## config.mk

```make
export PLATFORM = ihp-sg13g2
export DESIGN_NAME = pdm_multi_decim
export DESIGN_NICKNAME = d
export VERILOG_FILES = /design/src/rtl/pdm_multi_decim.sv
export SDC_FILE = /design/constraint.sdc
export NUM_CORES = 1
export LEC_CHECK = 0
export ABC_AREA = 1
export BUFFER_PORTS_ARGS = -buffer_cell sg13g2_buf_2
export CORE_MARGIN = 20
export CORE_UTILIZATION = 57
export CTS_BUF_LIST = sg13g2_buf_8
export CTS_CLUSTER_DIAMETER = 80
export CTS_CLUSTER_SIZE = 4
export DETAILED_ROUTE_END_ITERATION = 12
export GPL_TIMING_DRIVEN = 1
export PLACE_DENSITY_LB_ADDON = 0.12
export SETUP_SLACK_MARGIN = 0.5
export SLEW_MARGIN = 20
export SYNTH_ARGS = -nofsm -noshare
export SYNTH_HDL_FRONTEND = slang
export SYNTH_SLANG_ARGS = --single-unit
```

## constraint.sdc

```tcl
create_clock -name clk -period 1.2 [get_ports clk]
set_clock_uncertainty 0.15 [all_clocks]
set_input_delay 0.18 -clock clk [delete_from_list [all_inputs] [get_ports clk]]
set_output_delay 0.18 -clock clk [all_outputs]
set_load 0.005 [all_outputs]
```

## src/rtl/pdm_multi_decim.sv

```systemverilog
// Multi-channel PDM decimator: counts ones per channel over DECIM valid samples
// and presents the window counts through a single-entry valid/ready output register.

module pdm_multi_decim_lane #(
    parameter int ACCUM_BITS = 5
) (
    input  logic                  clk,
    input  logic                  rst_n,
    input  logic                  count_en,
    input  logic                  clr,
    input  logic                  wrap,
    input  logic                  bit_in,
    output logic [ACCUM_BITS-1:0] sum
);
    logic [ACCUM_BITS-1:0] acc;

    // Sum including the current bit, so the completing sample is part of the result
    assign sum = acc + ACCUM_BITS'(bit_in);

    always_ff @(posedge clk or negedge rst_n) begin
        if (!rst_n)        acc <= '0;
        else if (clr)      acc <= '0;
        else if (count_en) acc <= wrap ? '0 : sum;
    end
endmodule

module pdm_multi_decim #(
    parameter int CHANNELS   = 2,
    parameter int DECIM      = 16,
    parameter int ACCUM_BITS = 5
) (
    input  logic                           clk,
    input  logic                           rst_n,
    input  logic                           sample_valid,
    input  logic [CHANNELS-1:0]            data,
    input  logic                           sync,
    output logic [CHANNELS*ACCUM_BITS-1:0] out_data,
    output logic                           out_valid,
    input  logic                           out_ready,
    output logic                           overrun,
    input  logic                           clear_overrun
);
    localparam int CW = (DECIM > 2) ? $clog2(DECIM) : 1;

    generate
        if (!((1 << ACCUM_BITS) > DECIM)) begin : g_bad_width
            $error("pdm_multi_decim: 2**ACCUM_BITS must exceed DECIM");
        end
    endgenerate

    logic [CW-1:0]                          cnt;
    logic [CHANNELS-1:0][ACCUM_BITS-1:0]    sum;
    logic [CHANNELS-1:0][ACCUM_BITS-1:0]    out_reg;
    logic                                   count_en;
    logic                                   complete;
    logic                                   xfer;
    logic                                   load;
    logic                                   drop;

    assign count_en = sample_valid & ~sync;
    assign complete = count_en & (cnt == CW'(DECIM - 1));
    assign xfer     = out_valid & out_ready;
    assign load     = complete & (~out_valid | out_ready);
    assign drop     = complete & out_valid & ~out_ready;
    assign out_data = out_reg;

    always_ff @(posedge clk or negedge rst_n) begin
        if (!rst_n)        cnt <= '0;
        else if (sync)     cnt <= '0;
        else if (count_en) cnt <= (cnt == CW'(DECIM - 1)) ? '0 : cnt + 1'b1;
    end

    genvar i;
    generate
        for (i = 0; i < CHANNELS; i++) begin : g_lane
            pdm_multi_decim_lane #(.ACCUM_BITS(ACCUM_BITS)) u_lane (
                .clk      (clk),
                .rst_n    (rst_n),
                .count_en (count_en),
                .clr      (sync),
                .wrap     (complete),
                .bit_in   (data[i]),
                .sum      (sum[i])
            );
        end
    endgenerate

    // A held, unconsumed result has priority; a completing window with nowhere to go is dropped
    always_ff @(posedge clk or negedge rst_n) begin
        if (!rst_n) begin
            out_reg   <= '0;
            out_valid <= 1'b0;
            overrun   <= 1'b0;
        end else begin
            if (load) begin
                out_reg   <= sum;
                out_valid <= 1'b1;
            end else if (xfer) begin
                out_valid <= 1'b0;
            end
            if (drop)               overrun <= 1'b1;
            else if (clear_overrun) overrun <= 1'b0;
        end
    end
endmodule

```

==> results of run 1 <==
-- cells by family (layout without fill, tap and decap cells) --
| kind of cell | count (synthesis) | after routing |
|---|---|---|
| simple gates | 70 | 70 |
| flops | 26 | 26 |
| buf+inv | 22 | 97 |
| compound gates | 18 | 18 |
| xor+xnor | 7 | 7 |
-- cell usage after synthesis --
cell type  number
inv_2           1
a21oi_1         2
buf_4           1
nand3_1         5
nor2_2          3
nand2b_1        2
xor2_1          2
nand2_2         2
a22oi_1         1
inv_1          20
nor2_1          9
dfrbpq_1       26
xnor2_1         5
o21ai_1        15
nor3_1          3
nand2_1        46
-- power by group --
group,total (W),switching (W),internal [W]
Clock,0.000527,0.000212,0.000315
Sequential,0.00125,0.0000188,0.00124
Combinational,0.000198,0.000107,0.0000916
-- sequential cells by signal, indices dropped and copies added (netlist names) --
| signal | cells |
|---|---|
| cnt | 4 |
| g_lane.u_lane.acc | 10 |
| out_data | 10 |
| out_valid | 1 |
| overrun | 1 |
-- critical path: cells and delay by family, from the launching register on --
family                 cells  cell delay, ns
AO/OA/AOI/OAI              1            0.05
buffers and inverters      4            0.30
flip-flops                 1            0.19
AND/OR/NAND/NOR            3            0.26
-- final cells by class --
cell class                      count  share of cell area [%]
Inverter                           21                    5.22
Sequential cell                    26                    41.1
Timing Repair Buffer               68                    20.1
Clock buffer                        5                    3.77
Clock inverter                      3                   0.522
Multi-Input combinational cell     95                    29.3
-- timing repair --
item	in CTS	in global routing
endpoints found under the hold margin	0	0
pin swaps	12	16
gates resized for setup	24	19
setup buffers	28	13
hold buffers	0	0
endpoints found under the setup margin	37	49
-- worst paths after layout --
| check | start | endpoint | slack (ns) | cells past startpoint |
|---|---|---|---|---|
| min in group asynchronous | rst_n | g_lane[1].u_lane.acc[4] | 0.08 | 1 |
| hold reg to reg | g_lane[0].u_lane.acc[0] | g_lane[0].u_lane.acc[0] | 0.16 | 2 |
| max in group asynchronous | rst_n | out_data[4] | 0.53 | 2 |
| setup / recovery | cnt[0] | cnt[3] | 0.12 | 8 |
| setup reg to reg | cnt[0] | cnt[3] | 0.12 | 8 |
| hold / removal | clear_overrun | overrun | 0.03 | 2 |
-- layer usage --
layer	routed length (um)	part of all wire, %
Metal5	0	0
Metal4	244	5.1
Metal3	1880	39
Metal2	2640	55
-- metrics by stage --
step | cells | total power (W) | instance area, um2 | setup WS [ns]
2_1_floorplan | 143 | 0.00133 | 2290 | 0.216
3_3_place_gp | 169 | 0.00137 | 2510 | 0.121
3_5_place_dp | 169 | 0.00138 | 2510 | 0.0781
4_1_cts | 205 | 0.00193 | 2980 | 0.162
5_1_grt | 218 | 0.00203 | 3130 | 0.0734
6_report | 218 | 0.00198 | 3130 | 0.124
==> impl_metrics.toml, run 1 <==
[run_status]
status = "finished, final reports clean"

[worst_setup_path]
worst-setup-path-type = "reg2reg"
cp.required_ns = 1.07
worstPathMaxFanout = 6
worst_path_max_delay_cell = "dfrbpq_2"
crit_path_start_kind = "register"
critPathCaptureType = "register"
crit_chain = "nand2_2, buf_1, buf_2, nor3_2, nor2_2, buf_8, inv_8, a22oi_1"
slowest_delay_ns = 0.19
cp.arrival_ns = 0.94

[logic_synthesis]
yosysWarnings = 1
synth.distinct_cells = 16
synth_comb_area_leader = "simple AND/OR/NAND/NOR gates"
synth-simple-area-share_pct = 24.6
avgSynthCellArea_um2 = 15.5
synth_compound_area_share_pct = 7.45
ys_ff_latch = 26
syn_area_um2 = 2220
yosysTopAreaCell = "dfrbpq_1"
synthMuxAreaShare_pct = 0
synth-xor-area-share_pct = 4.59
ys_seq_area_share_pct = 57.5
syn_nets = 151
synth_cells = 143
synth_top_area_share_pct = 57.5
synth_top_cells_by_area = "dfrbpq_1, nand2_1, o21ai_1, inv_1, xnor2_1"

[finish]
final_util_pct = 89.1
multi_input_area_um2 = 916
fillers = 107
diodes = 0
drive_gt1_share_pct = 37.6
register_area_um2 = 1290
final_common_cell = "buf_1"
fin_nets = 225
synthToLayoutAreaGrowth_pct = 41.2
final_cell_mix = "buf_1, nand2_1, buf_2, nand2_2, dfrbpq_1"

[sta]
setup_viol = 0
worst_pin_slew_ns = 0.221
period_needed_ns = 1.08
fanout_violations = 0
hold_slack_ns = 0.0335
finalHoldViolCount = 0
clock.fmax_mhz = 929
rsz0062_at_grt = "yes"
tns_ns = 0
slew_headroom_pct = 91.2
slew_violations = 0
min_period_over_period_pct = 89.7

[drt]
wl_mm = 4.77
ant_nets = 0
drt_pre_antenna_iters = 4
via_per_inst = 5.41
drc = 0
wire_per_inst_um = 21.9
vias = 1179
drt-initial-drc-count = 86

[placement]
port_buffers = 19
hpwlAfterDp_mm = 3.06
place.gp.congestion = 0.485

[global_route]
grt_usage_pct = 6.25
grt_pass1_wl_mm = 7.19
grt_max_degree = 9
metal4_usage_pct = 0.503
gr-max-usage-layer = "Metal2"
grt.overflow.total = 0
antenna_found_initial = 0
metal3_usage_pct = 7.93
grt_pass1_vias = 1095
metal2_usage_pct = 18.0

[pwr]
p_per_area_nw_per_um2 = 633
ir_drop_mv = 15.1
leakagePower_nw = 53.3

[floorplanning]
n_tap_cell = 0
fp-row-count = 15
io-pin-count = 20
coreArea_um2 = 3510
die_w_um = 102
start_util_pct = 63.1
die_height_um = 102
dieArea_um2 = 10500

[clock_tree]
cts_inserted_buffers = 5
cts-root-buf = "buf_8"
h-tree-depth = 2
ctsLongestPathBuffers = 2
clk_latency_ns = 0.14
cts_tree = "done"
cts.sinks = 26
clkTransAtPathRegs_ns = 0.03

[worst_hold_path]
hold_path_class = "in2reg"

[job]
drv_cap = 0
Note: power is estimated with default switching activity, not from simulation.
==> run 2, diff against run 1 <==
- BUFFER_PORTS_ARGS: -buffer_cell sg13g2_buf_2 -> not set
- CAP_MARGIN: not set -> 20
- CORE_AREA: not set -> 18 18 81 84
- CORE_MARGIN: 20 -> not set
- CORE_UTILIZATION: 57 -> not set
- DIE_AREA: not set -> 0 0 99 102
- DONT_BUFFER_PORTS: not set -> 1
==> run 2 against run 1 <==
  * The flow now finishes with violations (hold timing)
  * Die area decreased by 3.6%
  * Setup slack improved by 0.060 ns
  * Global-route usage decreased by 0.75 points
  * Clock power about the same
  * Clock-buffer cell count unchanged
  * Combinational power decreased by 28%
  * Critical path type unchanged
  * Highest routed layer unchanged
==> impl_metrics.toml, run 2 (synthesized netlist as in run 1, its figures left out) <==
[sta]
rsz0062_at_grt = "yes"
slew_headroom_pct = 91.8
tns_ns = 0
hold_slack_ns = -0.0305
min_period_over_period_pct = 84.7
period_needed_ns = 1.02
fanout_violations = 0
setup_viol = 0
clock.fmax_mhz = 984
slew_violations = 0
worst_pin_slew_ns = 0.204
finalHoldViolCount = 27

[placement]
hpwlAfterDp_mm = 2.56
dpl.cell_count = 146
placed_area_um2 = 2300
place.gp.congestion = 0.477
port_buffers = 0

[floorplanning]
coreArea_um2 = 4010
n_tap_cell = 0
die_w_um = 99
fp-row-count = 17
die_height_um = 102
io-pin-count = 20
dieArea_um2 = 10100
start_util_pct = 55.2

[worst_setup_path]
crit_chain = "nand2_2, nor2_2, nand2_2, nor2_2, nand2_2, buf_8, o21ai_1"
worstPathMaxFanout = 7
worst_path_max_delay_cell = "dfrbpq_2"
worstReg2RegStart = "cnt[1]"
worst-setup-path-type = "reg2reg"
cpMostUsedCell = "nand2_2"
crit_path_start_kind = "register"
reg2regPathDepth = 7
slowest_delay_ns = 0.19
cp.arrival_ns = 0.88
reg2reg_to = "out_data[1]"
r2r_slack_ns = 0.18
critPathCaptureType = "register"
cp.required_ns = 1.06

[finish]
fin_nets = 173
final_util_pct = 65.8
instances_no_fill = 166
final_common_cell = "nand2_1"
final_cell_area_um2 = 2640
drive_gt1_share_pct = 29.5
synthToLayoutAreaGrowth_pct = 19.2
diodes = 0
final_cell_mix = "nand2_1, inv_1, o21ai_1, dfrbpq_1, dfrbpq_2"

[global_route]
grt_max_degree = 27
grt_pass1_vias = 944
grt_pass1_wl_mm = 5.81
antenna_found_initial = 0
grt_usage_pct = 5.50
grt.overflow.total = 0

[clock_tree]
cts-root-buf = "buf_8"
h-tree-depth = 2
cts.sinks = 26
clkTransAtPathRegs_ns = 0.03
clk_latency_ns = 0.15
ctsLongestPathBuffers = 2
cts_tree = "done"
cts_inserted_buffers = 5

[run_status]
violations = "hold timing"
status = "finished, violations left"

[pwr]
leakagePower_nw = 102
power.total_w = 0.00192
ir_drop_mv = 3.29
p_per_area_nw_per_um2 = 728

[worst_hold_path]
hold_path_depth = 1
min_to = "overrun"
hold_path_class = "in2reg"
hold_start = "clear_overrun"

[job]
drv_cap = 0

[drt]
wire_per_inst_um = 21.4
via_per_inst = 5.60
ant_nets = 0
drt-initial-drc-count = 72
wl_mm = 3.55
drc = 0
drt_pre_antenna_iters = 4
vias = 930
==> run 2: worst max-delay path by stage <==
stage | startpoint | cells past startpoint | to | slack, ns
after floorplan | cnt[1] | 7 | out_data[0] | 0.22
after global placement | cnt[0] | 7 | out_data[0] | 0.17
after detailed placement | cnt[1] | 7 | out_data[6] | 0.13
after CTS | cnt[1] | 8 | out_data[3] | 0.20
after global routing | cnt[1] | 7 | out_data[1] | 0.11
final | cnt[1] | 7 | out_data[1] | 0.18
==> run 2: layer usage <==
layer / up-vias / share of wire [%] / routed length [um] / global-route usage, %
Metal4: 0 / 1.4 / 49 / 0
Metal1: 515 / - / - / -
Metal5: - / 0 / 0 / 0
Metal3: 12 / 42 / 1480 / 8.73
Metal2: 403 / 57 / 2030 / 13.7
==> run 2: what timing repair did <==
action / CTS / global route
setup buffers: 9 / 3
gates resized for setup: 16 / 10
hold endpoints to repair: 27 / 27
endpoints found under the setup margin: 24 / 29
pin swaps: 12 / 5
==> run 2: area by class of cell <==
class                           instances  area, um2
Fill cell                             195       1370
Sequential cell                        26       1290
Multi-Input combinational cell         95        865
Timing Repair Buffer                   16        201
Inverter                               21        145
Clock buffer                            5        118
Clock inverter                          3       16.3
==> run 2: worst max-delay path: cells and delay by family (launching register included) <==
kind            cells  cell delay (ns)
buf+inv             1             0.11
flops               1             0.19
compound gates      1             0.09
simple gates        5             0.35
==> run 2: per-stage QoR <==
step                hold slack [ns]  setup slack, ns
CTS                         -0.0343            0.197
floorplan                     0.111            0.216
finish                      -0.0305            0.184
detailed placement            0.123            0.126
global route                -0.0255            0.112
global placement              0.120            0.166
==> run 2: report_power, final <==
part	switching, W	internal [W]
clock network	0.000211	0.000315
registers	0.0000166	0.00124
logic	0.0000648	0.0000774
==> run 3, diff against run 2 <==
- CORE_AREA: 18 18 81 84 -> not set
- CORE_UTILIZATION: not set -> 56
- DIE_AREA: 0 0 99 102 -> not set
- clock period: 1.2 -> 0.9 ns (I/O delays scaled with it)
==> run 3 against run 2 <==
  * Global-route usage is 0.64 points higher
  * Sequential share of layout area is 2.1 points lower
  * Die area is 5.1% lower
  * Total power is 38% higher
  * Non-clock buffer count is 16 higher
  * The run ends with hold timing, setup timing unresolved
  * Sequential power is 34% higher
  * Core utilization is 7.7 points higher
  * Clock-buffer cell count stayed put
  * Critical endpoint is now out_data[0]
  * Fmax is 2.3% higher
  * Hold slack worse by 0.038 ns
  * Largest power group unchanged
  * Wire length is 4.6% higher
==> impl_metrics.toml, run 3 (synthesized netlist as in run 1, its figures left out) <==
[run_status]
status = "finished, violations left"
violations = "hold timing, setup timing"

[drt]
drt-metal2-wl_mm = 2.15
metal4_length_um = 35
drt_pre_antenna_iters = 4
routed-wl-metal3_mm = 1.52
wl_mm = 3.71
wire_per_inst_um = 20.4
highest_layer = "Metal4"
drc = 0
drt-initial-drc-count = 49
via_per_inst = 5.38
vias = 980
ant_nets = 0

[clock_tree]
cts.sinks = 26
ctsLongestPathBuffers = 2
cts-root-buf = "buf_8"
cts_inserted_buffers = 5
clkTransAtPathRegs_ns = 0.03
cts_tree = "done"
h-tree-depth = 2
clk_latency_ns = 0.14

[global_route]
grt_pass1_vias = 1024
grt.overflow.total = 0
grt_usage_pct = 6.13
grt_max_degree = 27
antenna_found_initial = 0
grt_pass1_wl_mm = 6.19

[finish]
synthToLayoutAreaGrowth_pct = 25.3
fillers = 174
fin_nets = 189
instances_no_fill = 182
diodes = 0
drive_gt1_share_pct = 35.2
final_util_pct = 73.6
final_common_cell = "nand2_1"
final_cell_area_um2 = 2780
final_cell_mix = "nand2_1, buf_1, inv_1"

[floorplanning]
die_height_um = 97.9
start_util_pct = 58.7
fp-row-count = 16
n_tap_cell = 0
die_w_um = 97.9
io-pin-count = 20
dieArea_um2 = 9580
coreArea_um2 = 3770

[sta]
slew_violations = 0
clock.fmax_mhz = 1010
finalHoldViolCount = 29
worst_pin_slew_ns = 0.143
min_period_over_period_pct = 110
hold_slack_ns = -0.0686
setup_slack_ns = -0.0928
rsz0062_at_grt = "yes"
slew_headroom_pct = 94.3
setup_viol = 23
fanout_violations = 0
period_needed_ns = 0.993

[pwr]
switchingPower_w = 0.000420
p_int_w = 0.00223
seqPwrFrac_pct = 63.1
pwr-share-comb_pct = 10.0
p_per_area_nw_per_um2 = 953
sw_frac_of_total_pct = 15.9
pwr-share-clk_pct = 26.8
ir_drop_mv = 7.22
leakagePower_nw = 80.0

[worst_setup_path]
worst-setup-path-type = "reg2reg"
worstPathMaxFanout = 6
crit_path_start_kind = "register"
reg2reg_to = "out_data[0]"
worstReg2RegStart = "cnt[1]"
r2r_slack_ns = -0.09
critPathCaptureType = "register"
reg2regPathDepth = 7
cp.arrival_ns = 0.85
cp.required_ns = 0.76

[placement]
placed_area_um2 = 2470
port_buffers = 0
place.gp.congestion = 0.440
hpwlAfterDp_mm = 2.68
dpl.cell_count = 166

[worst_hold_path]
min_to = "overrun"
hold_start = "clear_overrun"
hold_path_depth = 1
hold_path_class = "in2reg"

[job]
drv_cap = 0
==> run 3: power by group through the flow <==
stage | clock network, W | logic [W] | registers, W
after detailed placement | 0 | 0.000142 | 0.00168
after global placement | 0 | 0.000139 | 0.00168
final | 0.000710 | 0.000266 | 0.00167
after floorplan | 0 | 0.0000792 | 0.00169
after global routing | 0.000774 | 0.000284 | 0.00167
after CTS | 0.000717 | 0.000190 | 0.00167
==> run 3: critical path: stages, from the launching register on <==
cell and delay [ns]:
dfrbpq_2 0.19, nand2_2 0.06, nor2_2 0.07, nand2_2 0.05, nor2_2 0.06, nand2_2 0.08
buf_4 0.10, o21ai_1 0.09
==> run 3: routing by layer <==
metal	vias to the layer above	track usage, %
Metal5	-	0
Metal3	4	9.48
Metal4	0	0
Metal2	436	15.9
Metal1	540	-
==> run 3: area by class of cell <==
type                    instances  area [um2]  share of cell area [%]
clock buffers                   5         118                    4.25
clock inverters                 3        16.3                   0.588
inverters                      21         132                    4.77
multi-input cells              95         896                    32.3
flip-flops and latches         26        1300                    46.9
repair buffers                 32         312                    11.2
==> run 3: what timing repair did <==
action | 4_1_cts | 5_1_grt
setup buffers | 2 | 6
hold endpoints to repair | 30 | 28
setup endpoints to repair | 38 | 38
resized for setup | 18 | 17
gates cloned | 0 | 0
pin swaps | 6 | 5
==> run 3: metrics by stage <==
step / worst slack, ns / power [W] / setup TNS, ns
3_5_place_dp: -0.0711 / 0.00182 / -1.10
2_1_floorplan: -0.0840 / 0.00177 / -0.647
3_3_place_gp: -0.0517 / 0.00182 / -0.822
6_report: -0.0928 / 0.00265 / -1.32
4_1_cts: -0.0940 / 0.00258 / -1.07
5_1_grt: -0.183 / 0.00273 / -3.16
==> run 3: how the worst max path moves through the flow <==
stage	from	to	slack [ns]	cells after the start
after floorplan	cnt[1]	out_data[0]	-0.08	7
after detailed placement	cnt[1]	out_data[0]	-0.07	7
after CTS	cnt[1]	out_data[0]	-0.09	7
final	cnt[1]	out_data[0]	-0.09	7
after global placement	cnt[1]	g_lane[1].u_lane.acc[2]	-0.05	7
after global routing	cnt[1]	out_data[4]	-0.18	8
